[config.mk]
export PLATFORM = asap7
export DESIGN_NAME = multicycle_ctrl_flat
export DESIGN_NICKNAME = d
export VERILOG_FILES = /design/src/rtl/cpu_pkg.sv /design/src/rtl/multicycle_ctrl_if.sv /design/src/rtl/ctrl_decode.sv /design/src/rtl/multicycle_ctrl.sv /design/src/flat_wrapper.sv
export SDC_FILE = /design/constraint.sdc
export NUM_CORES = 1
export LEC_CHECK = 0
export CORE_UTILIZATION = 56
export CORNER = BC
export CTS_BUF_LIST = BUFx4_ASAP7_75t_R
export DETAILED_ROUTE_END_ITERATION = 12
export DONT_BUFFER_PORTS = 1
export MAX_ROUTING_LAYER = M5
export PLACE_DENSITY = 0.82
export SLEW_MARGIN = 0
export SYNTH_ARGS = -nofsm -noshare
export SYNTH_HDL_FRONTEND = slang
export SYNTH_HIERARCHICAL = 1
export SYNTH_MINIMUM_KEEP_SIZE = 0
export SYNTH_SLANG_ARGS = --single-unit
export TNS_END_PERCENT = 20
[constraint.sdc]
# times in ps, capacitances in fF
create_clock -name CLK -period 304 [get_ports CLK]
set_clock_uncertainty 5 [all_clocks]
set_input_delay 45.6 -clock CLK [delete_from_list [all_inputs] [get_ports CLK]]
set_output_delay 45.6 -clock CLK [all_outputs]
set_load 2 [all_outputs]
[src/rtl/cpu_pkg.sv]
// cpu_pkg: shared state encoding, opcodes, ALU codes and control-vector type for the multicycle CPU
package cpu_pkg;
    localparam int OP_W    = 6;
    localparam int ALUOP_W = 3;
    typedef enum logic [2:0] {
        S_IF   = 3'd0,
        S_ID   = 3'd1,
        S_EXE  = 3'd2,
        S_MEM  = 3'd3,
        S_WB   = 3'd4,
        S_HALT = 3'd5
    } state_t;
    localparam logic [OP_W-1:0] OP_ADD   = 6'b000000;
    localparam logic [OP_W-1:0] OP_SUB   = 6'b000001;
    localparam logic [OP_W-1:0] OP_AND   = 6'b000010;
    localparam logic [OP_W-1:0] OP_OR    = 6'b000011;
    localparam logic [OP_W-1:0] OP_ADDIU = 6'b000100;
    localparam logic [OP_W-1:0] OP_ANDI  = 6'b000101;
    localparam logic [OP_W-1:0] OP_ORI   = 6'b000110;
    localparam logic [OP_W-1:0] OP_SLTI  = 6'b000111;
    localparam logic [OP_W-1:0] OP_SW    = 6'b100110;
    localparam logic [OP_W-1:0] OP_LW    = 6'b100111;
    localparam logic [OP_W-1:0] OP_BEQ   = 6'b110000;
    localparam logic [OP_W-1:0] OP_BNE   = 6'b110001;
    localparam logic [OP_W-1:0] OP_J     = 6'b111000;
    localparam logic [OP_W-1:0] OP_JR    = 6'b111001;
    localparam logic [OP_W-1:0] OP_JAL   = 6'b111010;
    localparam logic [OP_W-1:0] OP_HALT  = 6'b111111;
    localparam logic [ALUOP_W-1:0] ALU_ADD = 3'd0;
    localparam logic [ALUOP_W-1:0] ALU_SUB = 3'd1;
    localparam logic [ALUOP_W-1:0] ALU_AND = 3'd2;
    localparam logic [ALUOP_W-1:0] ALU_OR  = 3'd3;
    localparam logic [ALUOP_W-1:0] ALU_SLT = 3'd4;
    localparam logic [1:0] RD_RT = 2'd0;
    localparam logic [1:0] RD_RD = 2'd1;
    localparam logic [1:0] RD_RA = 2'd2;
    localparam logic [1:0] PC_INC = 2'd0;
    localparam logic [1:0] PC_BR  = 2'd1;
    localparam logic [1:0] PC_JMP = 2'd2;
    localparam logic [1:0] PC_RS  = 2'd3;
    // CL_JMP covers j/jr/jal and every unassigned opcode: all finish in ID
    typedef enum logic [2:0] {
        CL_RALU, CL_IALU, CL_LW, CL_SW, CL_BR, CL_JMP, CL_HALT
    } op_class_t;
    typedef struct packed {
        logic               pc_wre;
        logic               ir_wre;
        logic               reg_wre;
        logic               mem_rd;
        logic               mem_wr;
        logic               alu_src_b;
        logic               ext_sel;
        logic [ALUOP_W-1:0] alu_op;
        logic [1:0]         reg_dst;
        logic               wr_data_src;
        logic [1:0]         pc_src;
    } ctrl_t;
    function automatic op_class_t op_class(input logic [OP_W-1:0] op);
        return op inside {[OP_ADD:OP_OR]} ? CL_RALU :
               op inside {[OP_ADDIU:OP_SLTI]} ? CL_IALU :
               op == OP_LW ? CL_LW :
               op == OP_SW ? CL_SW :
               (op == OP_BEQ || op == OP_BNE) ? CL_BR :
               op == OP_HALT ? CL_HALT : CL_JMP;
    endfunction
    function automatic logic [ALUOP_W-1:0] alu_of(input logic [OP_W-1:0] op);
        return (op == OP_SUB || op == OP_BEQ || op == OP_BNE) ? ALU_SUB :
               (op == OP_AND || op == OP_ANDI) ? ALU_AND :
               (op == OP_OR || op == OP_ORI) ? ALU_OR :
               op == OP_SLTI ? ALU_SLT : ALU_ADD;
    endfunction
endpackage

[src/rtl/multicycle_ctrl_if.sv]
// multicycle_ctrl_if: controller <-> datapath bundle
//   opcode, zero           : datapath -> controller (IR[31:26], ALU zero flag)
//   state, halted          : controller status
//   pc_wre .. pc_src       : write enables and mux selects to the datapath
//   master = controller side, slave = datapath side
interface multicycle_ctrl_if;
    import cpu_pkg::*;
    logic [OP_W-1:0]    opcode;
    logic               zero;
    logic [2:0]         state;
    logic               pc_wre;
    logic               ir_wre;
    logic               reg_wre;
    logic               mem_rd;
    logic               mem_wr;
    logic               alu_src_b;
    logic               ext_sel;
    logic [ALUOP_W-1:0] alu_op;
    logic [1:0]         reg_dst;
    logic               wr_data_src;
    logic [1:0]         pc_src;
    logic               halted;
    modport master (
        input  opcode, zero,
        output state, pc_wre, ir_wre, reg_wre, mem_rd, mem_wr, alu_src_b,
               ext_sel, alu_op, reg_dst, wr_data_src, pc_src, halted
    );
    modport slave (
        output opcode, zero,
        input  state, pc_wre, ir_wre, reg_wre, mem_rd, mem_wr, alu_src_b,
               ext_sel, alu_op, reg_dst, wr_data_src, pc_src, halted
    );
endinterface

[src/rtl/ctrl_decode.sv]
// ctrl_decode: combinational (state, opcode, zero) -> datapath control vector
//   state  : current FSM state
//   opcode : IR opcode field
//   zero   : ALU zero flag (meaningful in EXE)
//   ctrl   : write enables and mux selects
module ctrl_decode
    import cpu_pkg::*;
(
    input  state_t          state,
    input  logic [OP_W-1:0] opcode,
    input  logic            zero,
    output ctrl_t           ctrl
);
    op_class_t cl;
    logic      act;
    logic      fin;
    logic      br;
    always_comb begin
        cl   = op_class(opcode);
        // opcode is not yet valid in IF, and HALT drives nothing
        act  = state inside {S_ID, S_EXE, S_MEM, S_WB};
        // last state of the instruction: the one that advances the PC
        fin  = (state == S_ID && cl == CL_JMP) || (state == S_EXE && cl == CL_BR) ||
               (state == S_MEM && cl == CL_SW) || state == S_WB;
        br   = (opcode == OP_BEQ && zero) || (opcode == OP_BNE && !zero);
        ctrl = '0;
        ctrl.ir_wre      = state == S_IF;
        ctrl.pc_wre      = fin;
        ctrl.reg_wre     = state == S_WB || (state == S_ID && opcode == OP_JAL);
        ctrl.mem_rd      = state == S_MEM && cl == CL_LW;
        ctrl.mem_wr      = state == S_MEM && cl == CL_SW;
        ctrl.alu_src_b   = act && cl inside {CL_IALU, CL_LW, CL_SW};
        ctrl.ext_sel     = act && opcode inside {OP_ADDIU, OP_SLTI, OP_LW, OP_SW, OP_BEQ, OP_BNE};
        ctrl.alu_op      = act ? alu_of(opcode) : ALU_ADD;
        ctrl.reg_dst     = !act ? RD_RT : cl == CL_RALU ? RD_RD : opcode == OP_JAL ? RD_RA : RD_RT;
        ctrl.wr_data_src = act && cl == CL_LW;
        ctrl.pc_src      = !fin ? PC_INC : br ? PC_BR :
                           (opcode == OP_J || opcode == OP_JAL) ? PC_JMP :
                           opcode == OP_JR ? PC_RS : PC_INC;
    end
endmodule

[src/rtl/multicycle_ctrl.sv]
// multicycle_ctrl: IF/ID/EXE/MEM/WB sequencer for the multicycle CPU datapath
//   CLK, RST  : clock, synchronous active-high reset
//   bus       : multicycle_ctrl_if.master (opcode/zero in, state/enables/selects out)
//   cycle_cnt, instr_cnt : performance counters, only with MULTICYCLE_CTRL_PERF_EN defined
module multicycle_ctrl
    import cpu_pkg::*;
(
    input  logic               CLK,
    input  logic               RST,
    multicycle_ctrl_if.master  bus
`ifdef MULTICYCLE_CTRL_PERF_EN
    ,
    output logic [31:0]        cycle_cnt,
    output logic [31:0]        instr_cnt
`endif
);
    state_t    state;
    state_t    next;
    op_class_t cl;
    ctrl_t     ctrl;
    ctrl_t     out;
    ctrl_decode u_decode (
        .state  (state),
        .opcode (bus.opcode),
        .zero   (bus.zero),
        .ctrl   (ctrl)
    );
    always_ff @(posedge CLK) begin
        state <= RST ? S_IF : next;
    end
    always_comb begin
        cl   = op_class(bus.opcode);
        next = S_IF;
        case (state)
            S_IF:   next = S_ID;
            S_ID:   next = cl == CL_HALT ? S_HALT : cl == CL_JMP ? S_IF : S_EXE;
            S_EXE:  next = (cl == CL_RALU || cl == CL_IALU) ? S_WB :
                           (cl == CL_LW || cl == CL_SW) ? S_MEM : S_IF;
            S_MEM:  next = cl == CL_LW ? S_WB : S_IF;
            S_HALT: next = S_HALT;
            default: next = S_IF;
        endcase
    end
    // reset cycle issues no enables, even mid-instruction
    assign out             = RST ? '0 : ctrl;
    assign bus.state       = state;
    assign bus.halted      = state == S_HALT;
    assign bus.pc_wre      = out.pc_wre;
    assign bus.ir_wre      = out.ir_wre;
    assign bus.reg_wre     = out.reg_wre;
    assign bus.mem_rd      = out.mem_rd;
    assign bus.mem_wr      = out.mem_wr;
    assign bus.alu_src_b   = out.alu_src_b;
    assign bus.ext_sel     = out.ext_sel;
    assign bus.alu_op      = out.alu_op;
    assign bus.reg_dst     = out.reg_dst;
    assign bus.wr_data_src = out.wr_data_src;
    assign bus.pc_src      = out.pc_src;
`ifdef MULTICYCLE_CTRL_PERF_EN
    always_ff @(posedge CLK) begin
        cycle_cnt <= RST ? '0 : cycle_cnt + 32'(state != S_HALT);
        instr_cnt <= RST ? '0 : instr_cnt + 32'(out.pc_wre);
    end
`endif
endmodule

[src/flat_wrapper.sv]
// flat-port wrapper written by rule: the top's interface ports become plain ports
module multicycle_ctrl_flat import cpu_pkg::*;
  (CLK, RST, bus_opcode, bus_zero, bus_state, bus_pc_wre, bus_ir_wre, bus_reg_wre, bus_mem_rd, bus_mem_wr, bus_alu_src_b, bus_ext_sel, bus_alu_op, bus_reg_dst, bus_wr_data_src, bus_pc_src, bus_halted);
  multicycle_ctrl_if bus_i ();
  input  logic CLK;
  input  logic RST;
  input wire logic [$bits(bus_i.opcode)-1:0] bus_opcode;
  input wire logic [$bits(bus_i.zero)-1:0] bus_zero;
  output wire logic [$bits(bus_i.state)-1:0] bus_state;
  output wire logic [$bits(bus_i.pc_wre)-1:0] bus_pc_wre;
  output wire logic [$bits(bus_i.ir_wre)-1:0] bus_ir_wre;
  output wire logic [$bits(bus_i.reg_wre)-1:0] bus_reg_wre;
  output wire logic [$bits(bus_i.mem_rd)-1:0] bus_mem_rd;
  output wire logic [$bits(bus_i.mem_wr)-1:0] bus_mem_wr;
  output wire logic [$bits(bus_i.alu_src_b)-1:0] bus_alu_src_b;
  output wire logic [$bits(bus_i.ext_sel)-1:0] bus_ext_sel;
  output wire logic [$bits(bus_i.alu_op)-1:0] bus_alu_op;
  output wire logic [$bits(bus_i.reg_dst)-1:0] bus_reg_dst;
  output wire logic [$bits(bus_i.wr_data_src)-1:0] bus_wr_data_src;
  output wire logic [$bits(bus_i.pc_src)-1:0] bus_pc_src;
  output wire logic [$bits(bus_i.halted)-1:0] bus_halted;
  assign bus_i.opcode = bus_opcode;
  assign bus_i.zero = bus_zero;
  assign bus_state = bus_i.state;
  assign bus_pc_wre = bus_i.pc_wre;
  assign bus_ir_wre = bus_i.ir_wre;
  assign bus_reg_wre = bus_i.reg_wre;
  assign bus_mem_rd = bus_i.mem_rd;
  assign bus_mem_wr = bus_i.mem_wr;
  assign bus_alu_src_b = bus_i.alu_src_b;
  assign bus_ext_sel = bus_i.ext_sel;
  assign bus_alu_op = bus_i.alu_op;
  assign bus_reg_dst = bus_i.reg_dst;
  assign bus_wr_data_src = bus_i.wr_data_src;
  assign bus_pc_src = bus_i.pc_src;
  assign bus_halted = bus_i.halted;
  multicycle_ctrl u_core (.CLK(CLK), .RST(RST), .bus(bus_i));
endmodule
==> impl.org, run 1 <==
** Clock network
- The tree built by TritonCTS fans out to 3 sinks.
- Cts-stage hold buffer count :: 0
- Resize count post-CTS :: 0
- Clock tree from TritonCTS :: built
- H-tree Lvls :: 1
- Clk root buf :: BUFx4_ASAP7_75t_R
- The longest clock path from root to sink contains 2 buffers.
- The number of setup buffers added after CTS is 0.
- The number of clock buffers added by TritonCTS is 3.
- Clock Latency Late Sink :: roughly 33 ps
- Clock-pin slew was measured on the worst setup and hold paths at 7 ps.

** Synth
- Of the total synthesized cell area, the portion taken by full adders, half adders and majority gates is 0.
- Syn. warnings :: 34
- After synthesis the netlist holds a flip-flop and latch count of 3.
- Synth Cell Area :: 11.7 um^2
- Sequential fraction of the synthesis area :: 0.0745
- Post-Syn Nets :: 123
- By area, the combinational part of the netlist is dominated by simple AND/OR/NAND/NOR gates.
- For this run, asynchronously set or reset flops after synthesis account for 0.
- Each instance of the synthesized netlist takes up on average 0.103 um^2.
- Area fraction in compound gates after synthesis :: 0.245
- Simple logic cell fraction of the synthesized area :: 0.535
- In the synthesized netlist the dominant register cell turns out to be DFFHQNx1_ASAP7_75t_R.
- Counting distinct cell types in the post-synthesis netlist gives 29.
- Of the total synthesized cell area, the portion taken by XOR and XNOR cells is 0.0273.
- Synthesized instance count :: 114

** Global route
- Remaining Overflow, GRT :: 0
- The first global-routing pass estimated about 380 um of wire.
- Overall global routing resource usage :: 0.0835
- The number of global-route vias before repair came to 912.
- Entering global routing, the biggest net connects 19 pins.

** Finish
- Area occupied by multi-input gates :: around 9.5 um^2
- 0 antenna diodes ended up in the layout.
- Leading registers by flop count :: u_core/bus.state: 3 flops
- The register with the most flip-flops in the layout has 3 of them.
- In the layout the commonest cells are 23 x AND2x2_ASAP7_75t_R, 13 x AND3x1_ASAP7_75t_R, 11 x INVx1_ASAP7_75t_R.
- Signed area change from the synthesized netlist to the final layout :: 5.22%
- The final layout contains 122 nets.
- Storage element area :: 0.875 um^2
- Leaving out fill and tap cells, the most frequent cell in the layout is AND2x2_ASAP7_75t_R.
- The finished cells cover between 10 and 15 um^2.
- Count of filler cells inserted in the layout :: 128
- Top register by number of flip-flops :: u_core/bus.state
- In the final layout, the share of cells above drive strength 1 is 0.446.

** Route
- The first TritonRoute pass finished after 3 iterations.
- After detailed routing, the number of remaining DRC violations is 0.
- Final Routed Wirelength :: 228 um
- Detailed routing placed a total of 26 um of wire on M4.
- Total via count in the routed design :: 969
- Detailed router's first-iteration violation count :: 13
- The highest layer touched by signal routing is M5.
- Vias/cell :: 6.73
- M2 layer wirelength in the final routing :: 83 um
- Antenna Nets Post-Route :: 0
- Summed over all nets, wire length on M3 after detailed routing comes to 102 um.
- Detail-routed net length per standard cell :: 1.58 um

** Floorplan
- Die Wd :: 6.58 um
- The floorplan step defined a core boundary enclosing 19.6 um^2.
- Overall die height :: 6.58 um
- The initial utilization of the core area, before any placement, comes to 0.599.
- The floorplan step defined a die boundary enclosing approximately 43 um^2.
- Io pins :: 28
- Row generation in the floorplan step produced 16 rows.

** Setup path
- Cell with the largest stage delay on the worst path :: DFFHQNx1_ASAP7_75t_R
- The largest single stage delay on the critical path is 44 ps.
- The critical path is of the reg2out type.
- In this run the worst path has a maximum fanout of 9.
- Worst path bufs/invs :: 2
- Crit path cell chain :: INVx1 > INVx1 > OR5x1 > OAI21x1 > OA211x2 > AND2x2
- Arrival time reported for the critical path endpoint :: 209 ps
- Grouping stages by cell kind, the critical path spends the most delay in simple AND/OR/NAND/NOR gates.
- STA classifies the critical path endpoint as an output pin.
- Data required, critical path :: 253 ps
- Crit-path most repeated cell :: INVx1_ASAP7_75t_R
- The worst setup path is launched from a flip-flop.

** STA
- Setup_tns :: 0 ps
- Final critical-path share of the clock period :: 0.854
- Headroom to the max-slew limit :: 0.749
- Tmin final :: 260 ps
- Endpoints failing setup :: 0
- Max Freq :: 3850 MHz
- Slew at the pin closest to its max-slew limit :: 80.2 ps
- Unrepaired setup endpoints after global routing :: no
- Final hold viol count :: 0
- The number of slew-limit violations in the final report was 0.
- The worst path meets setup with 44.3 ps of slack.

** Power and ir drop
- Overall power consumption after layout is estimated at just over 80 uW.
- In this run the power density over the cells is 6640 mW/mm^2.
- For this design the static power due to leakage is between 8 and 9 nW.
- IR analysis of the VDD net gives a maximum drop of approximately 3.6 mV.

** Flow run
- Across the run, the number of max-cap violations was 0.

** Placement
- Placed inst area :: 11.9 um^2
- During placement, the flow inserted port buffers numbering 0.
- The congestion estimate from routability-driven global placement came to 0.553.
- Timing analysis after detailed placement gives a worst setup slack of 79.2 ps.
- Estimated wirelength of the detail-placed design :: about 180 um

** Outcome
- Status :: complete, no violations

** Hold path
- Hold crit path type :: in2reg
## Yosys cell counts, types with 2 or more instances
cell type,instances,area share
AND2x2_ASAP7_75t_R,23,0.17
AOI211x1_ASAP7_75t_R,3,0.045
AND4x1_ASAP7_75t_R,5,0.043
DFFHQNx1_ASAP7_75t_R,3,0.075
OAI21x1_ASAP7_75t_R,2,0.020
AND3x4_ASAP7_75t_R,2,0.035
OR3x1_ASAP7_75t_R,4,0.030
BUFx6f_ASAP7_75t_R,4,0.050
OA211x2_ASAP7_75t_R,3,0.030
INVx1_ASAP7_75t_R,11,0.041
AND3x1_ASAP7_75t_R,13,0.097
OA21x2_ASAP7_75t_R,6,0.052
BUFx2_ASAP7_75t_R,2,0.012
AO21x1_ASAP7_75t_R,5,0.037
OR5x1_ASAP7_75t_R,2,0.020
AO32x1_ASAP7_75t_R,4,0.040
NOR2x1_ASAP7_75t_R,3,0.022
INVx2_ASAP7_75t_R,3,0.015
NAND2x1_ASAP7_75t_R,4,0.030
NOR2x2_ASAP7_75t_R,2,0.025
XNOR2x2_ASAP7_75t_R,2,0.027
## kinds of logic (layout without fill, tap and decap cells)
| kind of cell | Yosys count | after routing |
|---|---|---|
| AO/OA/AOI/OAI | 25 | 25 |
| XOR/XNOR | 2 | 2 |
| buffers and inverters | 20 | 18 |
| flip-flops | 3 | 3 |
| AND/OR/NAND/NOR | 64 | 64 |
## report_power, final
part           leakage [nW]  internal, mW  switching (mW)  total (mW)
clock network         0.304        0.0310         0.00804      0.0390
logic                  7.40        0.0128          0.0137      0.0265
registers             0.487        0.0157        0.000781      0.0164
total                  8.19        0.0595          0.0225      0.0820
## final cells by class
cell class	instances	share of cell area
clock buffers	4	0.0331
inverters	14	0.0531
multi-input cells	91	0.767
flip-flops and latches	3	0.0708
well taps	32	0.0756
## per-stage QoR
stage          utilization  hold WS [ps]  cells
6_report             0.630          23.5    144
3_3_place_gp         0.609          48.6    140
2_1_floorplan            -          47.9    114
4_1_cts              0.630          23.6    144
5_1_grt              0.630          24.7    144
3_5_place_dp         0.609          49.7    140
## layer usage
layer / up-vias / track usage
M1: 400 / -
M2: 493 / 0.134
M6: 0 / -
M5: 0 / 0.0304
M3: 61 / 0.126
M7: - / -
M4: 15 / 0.0218
## tightest hold or removal path, stage by stage
cell and delay (ps):
OR3x1_ASAP7_75t_R 9, AOI21x1_ASAP7_75t_R 6, OA21x2_ASAP7_75t_R 11
## path summary, 6_finish.rpt
path | startpoint | to | slack [ps] | cells past startpoint
worst min register to register | u_core/bus.state[1] | u_core/bus.state[0] | 50 | 1
worst min-delay path | RST | u_core/bus.state[1] | 24 | 3
worst max register to register | u_core/bus.state[0] | u_core/bus.state[2] | 161 | 4
worst max-delay path | u_core/bus.state[1] | bus_pc_src[1] | 44 | 6
Note: power is estimated with default switching activity, not from simulation.
==> run 2, diff against run 1 <==
--- a/config.mk
+++ b/config.mk
@@ -5,13 +5,14 @@
 export SDC_FILE = /design/constraint.sdc
 export NUM_CORES = 1
 export LEC_CHECK = 0
-export CORE_UTILIZATION = 56
+export CAP_MARGIN = 10
+export CORE_UTILIZATION = 60
 export CORNER = BC
 export CTS_BUF_LIST = BUFx4_ASAP7_75t_R
 export DETAILED_ROUTE_END_ITERATION = 12
 export DONT_BUFFER_PORTS = 1
 export MAX_ROUTING_LAYER = M5
-export PLACE_DENSITY = 0.82
+export PLACE_DENSITY = 0.86
 export SLEW_MARGIN = 0
 export SYNTH_ARGS = -nofsm -noshare
 export SYNTH_HDL_FRONTEND = slang
==> impl.org, run 2 (synthesis results as in run 1) <==
** Route
- Total via count in the routed design :: 968 (-0.10%)
- The residual DRC count is 0 (unchanged).
- The routed length per placed instance came to 1.58 um (unchanged).
- Detailed router's first-iteration violation count :: 34 (+21)
- Pre-Repair DR Iteration Count :: 4 (+1)
- The count of antenna-violating nets left after detailed routing was 0 (unchanged).
- The number of vias per cell after detailed routing came to 6.72 (-0.10%).
- Final Routed Wirelength :: 228 um (unchanged)

** Clock network
- Clock Path Buffers :: 2 (unchanged)
- The cell sitting at the root of the clock tree is a BUFx4_ASAP7_75t_R.
- Clock-pin slew on the worst setup and hold paths :: 8 ps (about the same)
- The number of buffers created by CTS was 3 (unchanged).
- The quantity of hold-fixing buffers added after cts came to 0 (unchanged).
- The number of instances resized during post-cts repair was 0 (unchanged).
- The number of post-CTS setup repair buffers is 0 (unchanged).
- H-tree Lvls :: 1 (unchanged)
- Clock Sinks :: 3 (unchanged)
- Clock Latency Late Sink :: 33 ps (about the same)
- TritonCTS built the clock tree.

** Setup path
- Critical path's largest stage delay :: 44 ps (about the same)
- Cell with the largest stage delay on the worst path :: DFFHQNx1_ASAP7_75t_R
- The worst setup path is of the reg2out kind.
- Type of origin of the critical path :: flip-flop
- Worst Reg2Reg Path Length in Cells :: 4 (unchanged)
- CP endpoint kind :: output pin
- Counting stages on the worst path, the most repeated cell is INVx1_ASAP7_75t_R.
- The required time of the critical path came to 253 ps (about the same).
- Worst Path Max Fanout :: 9 (unchanged)
- Crit Reg-Reg Endpoint :: u_core/bus.state[2]
- Arrival time reported for the critical path endpoint :: 209 ps (about the same)
- Walking the worst path, the cells encountered are INVx1 > INVx1 > OR5x1 > OAI21x1 > OA211x2 > AND2x2.
- Following the worst setup path forward leads to its endpoint at bus_pc_src[1].
- The register-to-register setup slack was 160 ps (about the same).
- Source of the critical timing path :: u_core/bus.state[1]
- In this run the critical register-to-register path is launched from u_core/bus.state[0].

** Finish
- The diode insertion count for antenna repair was 0 (unchanged).
- The number of nets in the layout came to 122 (unchanged).
- Top register by number of flip-flops :: u_core/bus.state
- Most frequent standard cell in the layout excluding fill and tap cells :: AND2x2_ASAP7_75t_R
- Layout cell share with drive strength beyond 1 :: 0.446 (unchanged)
- The number of flip-flops under the largest register name is 3 (unchanged).
- The largest registers in the layout are u_core/bus.state: 3 flops.
- The filler cell count is 114 (-11%).
- Cell area after layout :: 12.3 um^2 (unchanged)
- The library cells used most frequently in the layout, excluding fill and tap cells, are 23 x AND2x2_ASAP7_75t_R, 13 x AND3x1_ASAP7_75t_R, 11 x INVx1_ASAP7_75t_R.
- Signed area change from the synthesized netlist to the final layout :: 5.22% (unchanged)

** STA
- Headroom to the max-slew limit :: 0.752 (+0.00258)
- Setup repair after global routing left no endpoint under its margin.
- The actual transition at the worst max-transition pin is 79.4 ps (-0.826 ps).
- Final hold viol count :: 0 (unchanged)
- The shortest clock period the worst path allows after layout came to 259 ps (-0.215 ps).
- The final cycle utilization of the critical path is 0.854 (about the same).
- The achievable clock frequency was 3850 MHz (about the same).
- Max Slew Vio Count :: 0 (unchanged)
- The final-report setup violation count is 0 (unchanged).
- Setup_tns :: 0 ps (unchanged)

** Global route
- Largest net degree at the start of global routing :: 19 (unchanged)
- Remaining Overflow, GRT :: 0 (unchanged)
- The first-pass GRT wire length was 383 um (+1.9%).
- The total track usage came to 0.0883 (+0.00480).
- Vias in the first global route :: 922 (+1.1%)

** Power and ir drop
- Proportion of power drawn by the clock network :: 0.480 (+0.004)
- Highest ir drop seen on vdd :: 3.82 mV (+6.3%)
- The switching share of power was 0.281 (+0.00687).
- The internal power contribution is 59.5 uW (about the same).
- The power share of the sequential group was 0.199 (about the same).
- Fraction of power consumed by combinational cells :: 0.322 (about the same)
- Leakage power figure :: 8.19 nW (unchanged)
- Net switching power of the design :: 23.3 uW (+3.5%)
- Power Dens Cells :: 6710 mW/mm^2 (+0.98%)

** Flow run
- Max Cap Viol :: 0 (unchanged)

** Floorplan
- Initial core utilization :: 0.621 (+0.0222)
- The floorplan die area came to 41.2 um^2 (-4.7%).
- Io pins :: 28 (unchanged)
- The x dimension of the die is 6.42 um (-2.4%).
- Overall die height :: 6.42 um (-2.4%)
- Core footprint :: 18.9 um^2 (-3.6%)
- The number of placement rows was 16 (unchanged).

** Outcome
- Status :: complete, no violations

** Placement
- The placed cell area was 11.9 um^2 (unchanged).
- Estimated wirelength of the detail-placed design :: 183 um (+1.6%)
- The global placer's final weighted congestion came to 0.515 (-7.0%).
- The count of port buffers added during placement was 0 (unchanged).

** Hold path
- The tightest min-delay check is of the in2reg type.
## run 2: cell counts in the layout (fill, tap and decap cells not counted)
Identical to the previous run, type by type.
## run 2: metrics by stage
step / setup slack (ps) / hold WS (ps) / utilization / power, mW / instances
finish: 44.5 / 22.9 / 0.654 / 0.0828 / 144
global placement: 83.6 / 48.6 / 0.632 / 0.0429 / 140
global route: 39.0 / 23.8 / 0.654 / 0.0851 / 144
CTS: 44.5 / 23.1 / 0.654 / 0.0829 / 144
detailed placement: 78.7 / 51.0 / 0.632 / 0.0433 / 140
floorplan: 70.2 / 47.9 / - / 0.0477 / 114
## run 2: critical path, delay by kind of cell (launching register included)
family | cells | cell delay, ps
simple gates | 2 | 49
buf+inv | 2 | 47
flops | 1 | 44
compound gates | 2 | 35
## run 2: power by group through the flow
| stage | registers [mW] | clock network, mW | logic, mW |
|---|---|---|---|
| 2_1_floorplan | 0.0167 | 0 | 0.0310 |
| 5_1_grt | 0.0165 | 0.0408 | 0.0278 |
| 3_3_place_gp | 0.0167 | 0 | 0.0262 |
| 3_5_place_dp | 0.0168 | 0 | 0.0266 |
| 4_1_cts | 0.0164 | 0.0398 | 0.0266 |
| 6_report | 0.0165 | 0.0397 | 0.0266 |
## run 2: worst min path at each step
stage	cells past startpoint	slack, ps	endpoint	startpoint
after floorplan	1	48	u_core/bus.state[0]	u_core/bus.state[1]
after global placement	1	49	u_core/bus.state[0]	u_core/bus.state[1]
after detailed placement	1	51	u_core/bus.state[0]	u_core/bus.state[1]
after CTS	3	23	u_core/bus.state[1]	RST
after global routing	3	24	u_core/bus.state[1]	RST
final	3	23	u_core/bus.state[1]	RST
## run 2: cell type report
cell class	instances	area (um^2)	area share
clock buffers	4	0.408	0.0331
inverters	14	0.656	0.0531
flip-flops and latches	3	0.875	0.0708
well taps	32	0.933	0.0756
multi-input cells	91	9.48	0.767
## run 2: metal layers
layer	wire length, um	up-vias	track usage
M7	0	-	-
M6	0	0	-
M5	16	0	0.0373
M4	19	20	0.0141
M3	108	64	0.131
M2	84	484	0.149
M1	-	400	-
==> run 3, diff against run 2 <==
--- a/config.mk
+++ b/config.mk
@@ -12,7 +12,7 @@
 export DETAILED_ROUTE_END_ITERATION = 12
 export DONT_BUFFER_PORTS = 1
 export MAX_ROUTING_LAYER = M5
-export PLACE_DENSITY = 0.86
+export PLACE_DENSITY = 0.82
 export SLEW_MARGIN = 0
 export SYNTH_ARGS = -nofsm -noshare
 export SYNTH_HDL_FRONTEND = slang
==> impl.org, run 3 (synthesis results as in run 1) <==
** Outcome
- The run finished with clean final reports.

** Floorplan
- The x dimension of the die is 6.42 um (unchanged).
- The initial core utilization is 0.621 (unchanged).
- The vertical extent of the die came to 6.42 um (unchanged).
- The floorplan die area came to 41.2 um^2 (unchanged).
- The number of placement rows came to 16 (unchanged).
- Core footprint :: 18.9 um^2 (unchanged)
- Io pins :: 28 (unchanged)

** Clock network
- Clock Path Buffers :: 2 (unchanged)
- Clock tree from TritonCTS :: built
- The root buffer cell chosen for the clock tree is BUFx4_ASAP7_75t_R.
- Number of setup buffers added after CTS :: 0 (unchanged)
- The clock-pin slew reported for the worst setup and hold paths after clock tree synthesis was 8 ps (about the same).
- The clock latency reported for the late side of the worst-skew pair was 33 ps (about the same).
- H-tree Lvls :: 1 (unchanged)
- The quantity of hold-fixing buffers added after cts is 0 (unchanged).
- The clock sink count is 3 (unchanged).
- Clock buffers created by TritonCTS :: 3 (unchanged)
- The number of instances resized during post-cts repair is 0 (unchanged).

** Setup path
- Worst Path Max Fanout :: 9 (unchanged)
- Type of origin of the critical path :: flip-flop
- STA classifies the critical path endpoint as an output pin.
- The required time of the critical path came to 253 ps (about the same).
- The worst setup path is of the reg2out kind.
- Arrival time reported for the critical path endpoint :: 213 ps (+4 ps)

** STA
- The worst slew slack as a fraction of its limit was 0.743 (-0.00909).
- Unrepaired setup endpoints after global routing :: no
- Final critical-path share of the clock period :: 0.866 (+0.0124)
- The number of slew-limit violations in the final report came to 0 (unchanged).
- The final sum of negative setup slack is 0 ps (unchanged).
- Endpoints failing setup :: 0 (unchanged)
- The number of hold violations in the final report is 0 (unchanged).
- The shortest clock period the worst path allows after layout came to 263 ps (+3.76 ps).
- Slew at the pin closest to its max-slew limit :: 82.3 ps (+2.91 ps)
- Worst hold slack :: 23.0 ps (+0.0240 ps)
- The achievable clock frequency came to 3800 MHz (-1.4%).

** Route
- DRC violation count after routing :: 0 (unchanged)
- Total via count in the routed design :: 1055 (+9.0%)
- Antenna Nets Post-Route :: 0 (unchanged)
- The routed length on M4 came to 32 um (+68%).
- M2 layer wirelength in the final routing :: 85 um (+1.2%)
- Detail-routed net length per standard cell :: 1.75 um (+11%)
- The sum of M3 wire segment lengths after detailed routing is 120 um (+11%).
- Final Routed Wirelength :: 252 um (+11%)
- The detailed-router iteration count before antenna repair came to 2 (-2).
- Detailed router's first-iteration violation count :: 35 (+2.9%)
- The number of vias per cell after detailed routing was 7.33 (+9.0%).

** Flow run
- The max capacitance violation total came to 0 (unchanged).

** Finish
- Cell area after layout :: 12.3 um^2 (unchanged)
- The fraction of the core area covered by cells at the end of the flow is 0.654 (unchanged).
- The layout-stage area growth over the synthesis result is 5.22% (unchanged).
- Commonest non-fill, non-tap cells in the layout :: 23 x AND2x2_ASAP7_75t_R, 13 x AND3x1_ASAP7_75t_R, 11 x INVx1_ASAP7_75t_R
- Number of flip-flops in the largest register :: 3 (unchanged)
- Leaving out fill and tap cells, the most frequent cell in the layout is AND2x2_ASAP7_75t_R.
- The register with the most flip-flops in the final layout is u_core/bus.state.
- The largest registers in the layout are u_core/bus.state: 3 flops.
- Layout cell share with drive strength beyond 1 :: 0.446 (unchanged)
- NumNets Final :: 122 (unchanged)
- The diode insertion count for antenna repair is 0 (unchanged).

** Power and ir drop
- Highest ir drop seen on vdd :: 3.17 mV (-17%)
- Post-layout power :: 83.3 uW (+0.61%)
- The power density of the placed cells came to 6750 mW/mm^2 (+0.61%).
- The leakage power summed over all cells was 8.19 nW (unchanged).

** Global route
- The total track usage came to 0.0970 (+0.00876).
- The maximum number of pins on one net before global-route repair was 19 (unchanged).
- The number of global-route vias before repair is 931 (+0.98%).
- Wire length of the first global-routing pass :: 412 um (+7.6%)
- Remaining Overflow, GRT :: 0 (unchanged)

** Placement
- The global placer's final weighted congestion came to 0.520 (+1.0%).
- The placed cell area is 11.9 um^2 (unchanged).
- The detailed-placement wirelength estimate is 185 um (+1.4%).
- Number of buffers inserted by port buffering :: 0 (unchanged)

** Hold path
- In this run the worst hold path is classified as in2reg.
==> run 3: cell counts in the layout (fill, tap and decap cells not counted) <==
No cell type changed its count.
==> run 3: layer usage <==
| layer | share of wire | GRT usage | up-vias |
|---|---|---|---|
| M6 | 0 | - | 0 |
| M2 | 0.34 | 0.153 | 558 |
| M5 | 0.056 | 0.0321 | 0 |
| M3 | 0.48 | 0.147 | 81 |
| M4 | 0.13 | 0.0333 | 16 |
| M7 | 0 | - | - |
| M1 | - | - | 400 |
==> run 3: worst paths after layout <==
check	cells after the start	startpoint	end	slack [ps]
min	3	RST	u_core/bus.state[1]	23
max reg2reg	4	u_core/bus.state[0]	u_core/bus.state[2]	158
max	6	u_core/bus.state[1]	bus_pc_src[1]	41
min reg2reg	1	u_core/bus.state[1]	u_core/bus.state[0]	52
==> run 3: layout make-up <==
type                       count  area (um^2)
clock buffer                   4        0.408
fill                         120         6.55
inverter                      14        0.656
multi-input combinational     91         9.48
sequential                     3        0.875
tap                           32        0.933
==> run 3: worst max-delay path: stages (launching register included) <==
cell and delay [ps]:
DFFHQNx1_ASAP7_75t_R 44, INVx1_ASAP7_75t_R 35, INVx1_ASAP7_75t_R 15, OR5x1_ASAP7_75t_R 32, OAI21x1_ASAP7_75t_R 13, OA211x2_ASAP7_75t_R 23, AND2x2_ASAP7_75t_R 17
==> run 3: power breakdown <==
group          leakage, nW  internal [mW]  switching (mW)
Combinational         7.40         0.0128          0.0141
Clock                0.304         0.0310         0.00887
Sequential           0.487         0.0157        0.000848
==> run 3: metrics by stage <==
stage,std cells,setup WS (ps)
2_1_floorplan,114,70.2
3_3_place_gp,140,82.7
3_5_place_dp,140,79.4
4_1_cts,144,42.2
5_1_grt,144,35.1
6_report,144,40.7
